## src/rtl/clk_gen_multi.sv

```systemverilog
// Multi-channel programmable clock divider with glitch-free ratio updates.
// Optional per-channel tick counters are enabled with CLK_GEN_EDGE_CNT_EN.
module clk_gen_multi #(
   parameter int NUM_CH        = 2,
   parameter int CNT_W         = 6,
   parameter int DEFAULT_RATIO = 5,
   parameter int CH_W          = (NUM_CH > 1) ? $clog2(NUM_CH) : 1
) (
   input  logic              original_clock,
   input  logic              reset_in,
   input  logic              cfg_valid,
   input  logic [CH_W-1:0]   cfg_ch,
   input  logic [CNT_W-1:0]  cfg_ratio,
   input  logic [NUM_CH-1:0] ch_en,
   input  logic              sync_req,
   output logic              sync_ack,
   output logic              clock_1x,
   output logic [NUM_CH-1:0] clock_slower,
   output logic [NUM_CH-1:0] tick,
   output logic [NUM_CH-1:0] cfg_pending
`ifdef CLK_GEN_EDGE_CNT_EN
   ,
   output logic [NUM_CH*16-1:0] edge_cnt
`endif
);

   localparam logic [CNT_W-1:0] DEF_R = CNT_W'(DEFAULT_RATIO);
   localparam logic [CNT_W-1:0] ONE   = CNT_W'(1);

   logic              r_clk1x;
   logic              r_ack;
   logic [NUM_CH-1:0] r_clk;
   logic [NUM_CH-1:0] r_tick;
   logic [NUM_CH-1:0] r_pend;
   logic [CNT_W-1:0]  r_cnt [NUM_CH];
   logic [CNT_W-1:0]  r_act [NUM_CH];
   logic [CNT_W-1:0]  r_shd [NUM_CH];

   logic [CNT_W-1:0]  w_ratio;
   logic              w_cfg_ok;
   logic [NUM_CH-1:0] w_wr;
   logic [NUM_CH-1:0] w_run;
   logic [NUM_CH-1:0] w_wrap;
   logic [NUM_CH-1:0] w_rise;
   logic [NUM_CH-1:0] w_apply;
   logic [CNT_W-1:0]  w_shd_nxt [NUM_CH];

   assign w_ratio  = (cfg_ratio == '0) ? ONE : cfg_ratio;
   assign w_cfg_ok = cfg_valid && (int'(cfg_ch) < NUM_CH);

   // A channel keeps running until it reaches the low/zero boundary state
   always_comb begin
      for (int i = 0; i < NUM_CH; i++) begin
         w_wr[i]      = w_cfg_ok && (int'(cfg_ch) == i);
         w_shd_nxt[i] = w_wr[i] ? w_ratio : r_shd[i];
         w_run[i]     = ch_en[i] || r_clk[i] || (r_cnt[i] != '0);
         w_wrap[i]    = w_run[i] && (r_cnt[i] >= r_act[i] - ONE);
         w_rise[i]    = w_wrap[i] && !r_clk[i];
         w_apply[i]   = (w_wrap[i] && r_clk[i]) || !w_run[i];
      end
   end

   always_ff @(posedge original_clock) begin
      if (reset_in) begin
         r_clk1x <= 1'b0;
         r_ack   <= 1'b0;
         r_clk   <= '0;
         r_tick  <= '0;
         r_pend  <= '0;
         for (int i = 0; i < NUM_CH; i++) begin
            r_cnt[i] <= '0;
            r_act[i] <= DEF_R;
            r_shd[i] <= DEF_R;
         end
      end else if (sync_req) begin
         r_clk1x <= 1'b0;
         r_ack   <= 1'b1;
         r_clk   <= '0;
         r_tick  <= '0;
         r_pend  <= '0;
         for (int i = 0; i < NUM_CH; i++) begin
            r_cnt[i] <= '0;
            r_act[i] <= w_shd_nxt[i];
            r_shd[i] <= w_shd_nxt[i];
         end
      end else begin
         r_clk1x <= ~r_clk1x;
         r_ack   <= 1'b0;
         r_tick  <= w_rise;
         for (int i = 0; i < NUM_CH; i++) begin
            r_shd[i] <= w_shd_nxt[i];
            if (w_apply[i]) begin
               r_act[i]  <= w_shd_nxt[i];
               r_pend[i] <= 1'b0;
            end else begin
               r_pend[i] <= r_pend[i] | w_wr[i];
            end
            if (w_wrap[i]) begin
               r_cnt[i] <= '0;
               r_clk[i] <= ~r_clk[i];
            end else if (w_run[i]) begin
               r_cnt[i] <= r_cnt[i] + ONE;
            end
         end
      end
   end

   assign sync_ack     = r_ack;
   assign clock_1x     = r_clk1x;
   assign clock_slower = r_clk;
   assign tick         = r_tick;
   assign cfg_pending  = r_pend;

`ifdef CLK_GEN_EDGE_CNT_EN
   logic [15:0] r_ecnt [NUM_CH];

   always_ff @(posedge original_clock) begin
      if (reset_in || sync_req) begin
         for (int i = 0; i < NUM_CH; i++) r_ecnt[i] <= '0;
      end else begin
         for (int i = 0; i < NUM_CH; i++) begin
            if (w_rise[i]) r_ecnt[i] <= r_ecnt[i] + 16'd1;
         end
      end
   end

   always_comb begin
      edge_cnt = '0;
      for (int i = 0; i < NUM_CH; i++) edge_cnt[i*16 +: 16] = r_ecnt[i];
   end
`endif

endmodule

```

## config.mk

```make
export PLATFORM = ihp-sg13g2
export DESIGN_NAME = clk_gen_multi
export DESIGN_NICKNAME = d
export VERILOG_FILES = /design/src/rtl/clk_gen_multi.sv
export SDC_FILE = /design/constraint.sdc
export NUM_CORES = 1
export LEC_CHECK = 0
export BUFFER_PORTS_ARGS = -buffer_cell sg13g2_buf_2
export CAP_MARGIN = 20
export CORE_MARGIN = 17
export CORE_UTILIZATION = 45
export DETAILED_ROUTE_END_ITERATION = 6
export MAX_ROUTING_LAYER = Metal4
export SYNTH_ARGS = -nofsm -noshare
export SYNTH_HDL_FRONTEND = slang
export SYNTH_SLANG_ARGS = --single-unit
```

## constraint.sdc

```tcl
create_clock -name original_clock -period 4.12 [get_ports original_clock]
set_clock_uncertainty 0.1 [all_clocks]
set_input_delay 0 -clock original_clock [delete_from_list [all_inputs] [get_ports original_clock]]
set_output_delay 0 -clock original_clock [all_outputs]
set_load 0.01 [all_outputs]
```

* After elaboration in Yosys (flattened, before gate mapping)
Memory sizes are Yosys's and may differ from the RTL's.
Index checks and enable logic that the tools add are counted.
W data, S select, Z words.
** Word-level totals
- Memory bits (writable) :: 36
- Output and inout port bits :: 8
- Logic and storage cells :: 111
- Register bits after elaboration :: 8
- Input port bits :: 13
- Memories :: 3
** Memory list
- r_act :: depth 2, bits a word 6, read ports 2, clocked after memory_dff 0, wr ports 2, RTL line 36 : logic [CNT_W-1:0] r_act [NUM_CH];
- r_cnt :: depth 2, bits a word 6, read ports 2, clocked after memory_dff 0, wr ports 2, RTL line 35 : logic [CNT_W-1:0] r_cnt [NUM_CH];
- r_shd :: depth 2, bits a word 6, read ports 2, clocked after memory_dff 0, wr ports 2, RTL line 37 : logic [CNT_W-1:0] r_shd [NUM_CH];
** Operators by class
- Add/sub/neg operators :: 4
- Magnitude comparators :: 2
- Multiplexer cells :: 51
- Reduce and logical (&&, ||, !) cells :: 24
- Bitwise gates (word level) :: 20
** Operators with widths (number)
- $mux W6 :: 17
- $mux W1 :: 34
- $or A1 B1 Y1 :: 16
- $add A6 B1 Y6 const B :: 2
- $ge A6 B6 Y1 :: 2
- $reduce_bool A6 Y1 :: 2
- $sub A6 B1 Y6 const B :: 2
- $logic_and A1 B1 Y1 :: 8
- $logic_not A6 Y1 :: 1
- $logic_or A1 B1 Y1 :: 6
- $reduce_or A3 Y1 :: 2
- $logic_not A1 Y1 :: 4
- $not A1 Y1 :: 4
- $reduce_or A2 Y1 :: 1

* Depth between registers and ports, before layout
Gate-level depths: netlist (run 1).
- Word-level depth :: 10
- Gate-level depth with buffers :: 9
- Mapped depth without buffers :: 7

* Worst setup path after synthesis (run 1)
No wires, ideal clock.
- Kind :: register -> register
- Start point :: memory r_act[1][1] (netlist: r_act[0][7])
- End point :: memory r_act[1][4] (netlist: r_act[0][10])
- Buffers on the path :: 1
- Period minus slack after synthesis :: 1.470 ns
- Cell stages (with the launch flop) :: 9
- Data required time :: 3.900 ns
- Library setup time :: 0.120 ns
- Arrival time :: 1.250 ns
- Slack :: 2.650 ns
- Path through :: dfrbpq_1 nor4_2 xnor2_1 a221oi_1 a221oi_1 nor3_2 buf_8 nor2b_2 nor3_2
** RTL lines (RTL line)
- start: declaration :: 36

==> flow_metrics.py, run 1 <==
metrics = {
    "floorplanning": {
        "die_y_um": 133,
        "start_util_pct": 47.7,
        "tapCellCount": 0,
        "core_sq_mm": 0.00934,
        "die_x_um": 133,
        "num_rows": 25,
        "io_pins": 21,
        "die_area_sq_mm": 0.0178,
    },
    "drt": {
        "num_vias": 1967,
        "wl_metal3_mm": 3.27,
        "wl_mm": 6.95,
        "drtIter0Drc": 92,
        "routedWlPerCell_um": 19.6,
        "drc": 0,
        "wl_metal4_um": 91,
        "via_per_inst": 5.54,
        "ant_nets": 0,
        "dr.pass1.iters": 4,
        "metal2Wirelength_mm": 3.59,
    },
    "critical_path": {
        "cp_slowest_stage_delay_ps": 250,
        "crit_path_end_kind": "flip-flop",
        "required_ps": 4130,
        "critPathLaunchType": "flip-flop",
        "setup.worst_path.class": "reg2reg",
        "critical-path-slowest-cell": "dfrbpq_1",
        "worstPathArrival_ps": 1790,
        "crit_chain": "nor4_2, xnor2_1, a221oi_1, a221oi_1, nor3_2, buf_1, nor2b_1, nor3_2",
        "crit_fanout": 8,
    },
    "power_and_ir_drop": {
        "power_leakage_nw": 282,
        "power.density_mw_per_mm2": 175,
        "finalPower_mw": 0.906,
        "max-vdd-ir-drop_mv": 2.90,
    },
    "logic_synthesis": {
        "synthDistinctLibCells": 33,
        "synth_area_leader_cell": "dfrbpq_1",
        "yosys.area_share.xor_xnor_pct": 4.24,
        "synth_top_area_share_pct": 48.4,
        "yosys-top-cells-area": "dfrbpq_1 48%, nor2_1 4.6%, mux2_1 3.3%, xnor2_1 3.3%, a21oi_1 3.1%",
        "synthCells": 272,
        "synthSimpleGateAreaFrac_pct": 27.5,
        "synth_comb_area_leader": "simple AND/OR/NAND/NOR gates",
        "netlist_area_sq_mm": 0.00445,
        "synthMuxAreaShare_pct": 3.26,
        "syn_area_per_cell_sq_um": 16.4,
        "yosysSeqAreaShare_pct": 48.4,
        "yosysWarnings": 1,
        "synth_compound_area_share_pct": 12.3,
        "ys.flop_type": "dfrbpq_1",
        "ys_ff_latch": 44,
    },
    "timing": {
        "rsz0062_at_grt": "no",
        "fin_setup_tns_ps": 0,
        "timing.fmax_mhz": 562,
        "fin_crit_sh_pct": 43.2,
        "finalHoldViolCount": 0,
        "drv_fanout": 0,
        "fin_ws_ps": 2340,
        "worst_pin_slew_ps": 267,
        "maxSlewHeadroom_pct": 89.4,
        "setup_viol": 0,
        "whs_ps": 20.7,
        "slew_viol_final": 0,
        "fin_crit_ps": 1780,
    },
    "clock_network": {
        "clkLatencyLatePin_ps": 230,
        "cts.sinks": 44,
        "cts_setup_buffers": 0,
        "htreeDepth": 3,
        "clock_path_buffers": 2,
        "clk_pin_slew_ps": 50,
        "cts_tree": "built",
        "cts-root-buf": "buf_4",
        "cts_buffers": 9,
    },
    "run": {
        "max_cap_violations": 0,
    },
    "grt": {
        "grt_max_degree": 9,
        "grt_pass1_wl_mm": 11.7,
        "grt_overflow": 0,
        "first_global_vias": 2131,
        "grtUsageTotal_pct": 8.01,
        "antenna_found_initial": 0,
    },
    "final_layout": {
        "layout_common_cells": "44 x dfrbpq_1, 44 x tiehi, 28 x nor2_1",
        "n_antenna_cell": 0,
        "layout.cells.non_filler": 355,
        "nets": 366,
        "drive_gt1_share_pct": 11.5,
        "areaGrowthSynthToFinish_pct": 16.5,
    },
    "place": {
        "port_buffers": 20,
        "hpwl_mm": 5.37,
        "place_worst_setup_slack_ps": 2360,
        "dp.cells": 334,
        "place.gp.congestion": 0.616,
    },
    "min_path": {
        "hold_path.class": "in2reg",
    },
    "outcome": {
        "outcome": "finished clean",
    },
}
[through the flow]
step	util, %	cell area, sq um
2_1_floorplan	-	4760
3_3_place_gp	52.5	4910
3_5_place_dp	52.5	4910
4_1_cts	55.5	5190
5_1_grt	55.5	5190
6_report	55.5	5190
[power by group]
part	internal, mW	switching [mW]	total (mW)
Clock	0.0832	0.0947	0.178
Combinational	0.0520	0.0587	0.111
Sequential	0.601	0.0163	0.617
Total	0.736	0.170	0.906
[worst max-delay path: cells and delay by family, from the launching register on]
| family | cells | cell delay [ps] |
|---|---|---|
| flip-flops | 1 | 250 |
| AO/OA/AOI/OAI | 2 | 350 |
| AND/OR/NAND/NOR | 4 | 660 |
| buffers and inverters | 1 | 190 |
| XOR/XNOR | 1 | 110 |
[worst paths after layout]
| check | startpoint | to | slack (ps) | cells after the start |
|---|---|---|---|---|
| worst max register to register | r_act[0][7] | r_act[0][11] | 2340 | 8 |
| worst min register to register | clock_1x | clock_1x | 160 | 1 |
| worst max-delay path | r_act[0][7] | r_act[0][11] | 2340 | 8 |
| worst min-delay path | cfg_ratio[0] | r_shd[0][0] | 20 | 4 |
[logic make-up after synthesis]
| group | Yosys count |
|---|---|
| AOI/OAI and AO/OA | 51 |
| xor gates and xnor gates | 13 |
| buffers and inverters | 25 |
| DFF | 44 |
| muxes | 8 |
| other | 1 |
| and+or+nand+nor | 130 |
[synth_stat cells, types with 2 or more instances]
library cell   n
a22oi_1        4
buf_1          3
a21oi_1       15
nand3_1        8
inv_1         18
xor2_1         3
or2_1          4
dfrbpq_1      44
nand3b_1       4
mux2_1         8
nand2_1       17
nor2_1        28
a221oi_1       8
or2_2          2
xnor2_1       10
nor4_1         7
buf_4          2
a21o_1         8
nor2b_1        7
nand2b_1      12
or4_1          3
and2_1        10
nor3_1        13
or3_1          3
o21ai_1       15
nor2b_2        3
nor3_2         5
and3_1         3
[sequential cells by signal (all words and copies together) (netlist names)]
name,cells
sync_ack,1
tick,2
cfg_pending,2
r_shd,12
clock_slower,2
r_cnt,12
clock_1x,1
r_act,12
[cell type report]
cell class | count | area [sq um]
Inverter | 18 | 98.0
Fill cell | 527 | 4150
Multi-Input combinational cell | 202 | 2110
Sequential cell | 44 | 2160
Timing Repair Buffer | 34 | 356
Clock buffer | 9 | 131
Tie cell | 44 | 319
Clock inverter | 4 | 21.8
[per-layer routing]
layer,up-vias,global-route usage [%],part of all wire (%)
Metal2,848,13.7,52
Metal3,22,9.78,47
Metal1,1097,-,-
Metal5,-,-,0
Metal4,0,0,1.3
[what timing repair did]
action | 4_1_cts | 5_1_grt
hold endpoints to repair | 19 | 0
hold buffers | 8 | 0
gates resized for setup | 0 | 0
Note: power is estimated with default switching activity, not from simulation.
==> run 2, diff against run 1 <==
- PLACE_DENSITY: unset -> 0.67
- clock period: 4.12 -> 1.48 ns (I/O delays scaled with it)
==> run 2 against run 1 <==
  * The run now ends with setup timing unresolved
  * Critical path depth rose by 1
  * Power rose to 2.9 times the previous value
  * Clock power grew to 2.8 times the previous value
  * Worst hold slack better by 3.6 ps
  * Critical path type unchanged
  * Critical endpoint unchanged
  * Largest cell class is now multi-input combinational cells
  * Highest routed layer unchanged
==> flow_metrics.py, run 2 (same netlist as run 1, synthesis figures left out) <==
metrics = {
    "floorplanning": {
        "core_sq_mm": 0.00934,
        "die_y_um": 133,
        "die_x_um": 133,
        "start_util_pct": 47.7,
        "num_rows": 25,
        "tapCellCount": 0,
        "die_area_sq_mm": 0.0178,
        "io_pins": 21,
    },
    "drt": {
        "via_per_inst": 5.57,
        "ant_nets": 0,
        "drtIter0Drc": 141,
        "num_vias": 2244,
        "dr.pass1.iters": 5,
        "drc": 0,
        "routedWlPerCell_um": 19.9,
        "wl_mm": 8.01,
    },
    "timing": {
        "maxSlewHeadroom_pct": 90.8,
        "setup_viol": 22,
        "drv_fanout": 0,
        "slew_viol_final": 0,
        "worst_pin_slew_ps": 230,
        "fin_crit_ps": 1570,
        "fin_ws_ps": -91.0,
        "timing.fmax_mhz": 637,
        "fin_crit_sh_pct": 106,
        "finalHoldViolCount": 0,
        "rsz0062_at_grt": "yes",
    },
    "min_path": {
        "whs_endpoint": "r_shd[0][0]",
        "holdPathStages": 4,
        "hold_path.class": "in2reg",
        "hold_path_startpoint": "cfg_ratio[0]",
    },
    "run": {
        "max_cap_violations": 0,
    },
    "final_layout": {
        "n_antenna_cell": 0,
        "post-route-util_pct": 62.1,
        "final_area_sq_mm": 0.00581,
        "nets": 414,
        "final_common_cell": "tiehi",
        "reg_top3": "r_act (12), r_cnt (12), r_shd (12)",
        "layout_common_cells": "44 x tiehi, 38 x dfrbpq_1, 37 x buf_2",
        "areaGrowthSynthToFinish_pct": 30.4,
        "layout.cells.non_filler": 403,
        "drive_gt1_share_pct": 24.1,
    },
    "clock_network": {
        "clkLatencyLatePin_ps": 230,
        "cts_tree": "built",
        "htreeDepth": 3,
        "clk_pin_slew_ps": 40,
        "cts_buffers": 9,
        "cts-root-buf": "buf_4",
        "clock_path_buffers": 2,
        "cts.sinks": 44,
    },
    "critical_path": {
        "crit_chain": "or3_1, buf_2, nor4_1, o21ai_1, a221oi_1, nor3_2, buf_4, nor2b_2, nor3_2",
        "setup.worst_path.class": "reg2reg",
        "reg2regPathDepth": 9,
        "timing.rr.end": "r_act[0][11]",
        "timing.rr.start": "r_act[0][8]",
        "worstPathArrival_ps": 1570,
        "path_buf_inv": 2,
        "path_delay_family": "simple AND/OR/NAND/NOR gates",
        "reg2reg_setup_slack_ps": -90,
        "crit_path_end_kind": "flip-flop",
        "cp_slowest_stage_delay_ps": 210,
        "critical-path-slowest-cell": "dfrbpq_2",
        "crit_fanout": 8,
        "required_ps": 1480,
        "path_common_cell": "nor3_2",
        "critPathLaunchType": "flip-flop",
        "worstSetupPathDepth": 9,
    },
    "place": {
        "place.gp.congestion": 0.603,
        "place_worst_setup_slack_ps": -85.2,
        "dp.cells": 363,
        "hpwl_mm": 5.80,
        "port_buffers": 20,
        "dpl_cell_area_sq_mm": 0.00512,
    },
    "grt": {
        "grt_max_degree": 9,
        "antenna_found_initial": 0,
        "grt_overflow": 0,
        "first_global_vias": 2207,
        "grtUsageTotal_pct": 8.74,
        "grt_pass1_wl_mm": 12.7,
    },
    "outcome": {
        "outcome": "finished, violations left",
        "violations": "setup timing",
    },
    "power_and_ir_drop": {
        "max-vdd-ir-drop_mv": 2.77,
        "power.density_mw_per_mm2": 454,
        "power_leakage_nw": 250,
    },
}
-- run 2: final cells by class --
class | count | area [sq um]
multi-input combinational | 202 | 2230
sequential | 44 | 2170
fill | 498 | 3540
clock inverter | 4 | 21.8
inverter | 18 | 98.0
timing repair buffer | 82 | 840
clock buffer | 9 | 131
tie | 44 | 319
-- run 2: per-layer routing --
metal | wire [um] | vias up | global-route usage [%] | part of all wire [%]
Metal5 | 0 | - | - | 0
Metal4 | 307 | 0 | 0 | 3.8
Metal3 | 3450 | 49 | 9.86 | 43
Metal2 | 4250 | 1003 | 16.0 | 53
Metal1 | - | 1192 | - | -
-- run 2: where the power goes --
group | switching, mW | total, mW | internal [mW]
combinational | 0.208 | 0.430 | 0.221
clock | 0.264 | 0.495 | 0.232
sequential | 0.0346 | 1.71 | 1.68
-- run 2: per-stage QoR --
stage	setup TNS, ps	power [mW]	hold WS (ps)
2_1_floorplan	0	1.96	-9.87
3_3_place_gp	0	2.05	41.6
3_5_place_dp	-475	2.06	54.4
4_1_cts	-135	2.58	15.9
5_1_grt	-3420	2.76	29.3
6_report	-910	2.64	24.3
-- run 2: worst reg2reg max path, delay by kind of cell (launching register included) --
family | cells | stage delay, ps
and+or+nand+nor | 5 | 630
DFF | 1 | 210
buffers and inverters | 2 | 200
AOI/OAI and AO/OA | 2 | 310
-- run 2: worst max path at each step --
stage / slack [ps] / startpoint / to
global placement: 3 / r_act[0][8] / r_act[0][10]
global route: -180 / r_act[0][8] / r_act[0][11]
finish: -90 / r_act[0][8] / r_act[0][11]
floorplan: 10 / r_act[0][7] / r_act[0][10]
CTS: -40 / r_act[0][6] / r_act[0][11]
detailed placement: -90 / r_act[0][7] / r_act[0][11]
-- run 2: repair_timing --
item / CTS / global route
pin swaps: 17 / 34
gates resized for setup: 11 / 44
hold endpoints to repair: 18 / 0
hold buffers: 10 / 0
endpoints found under the setup margin: 19 / 30
setup buffers: 4 / 14
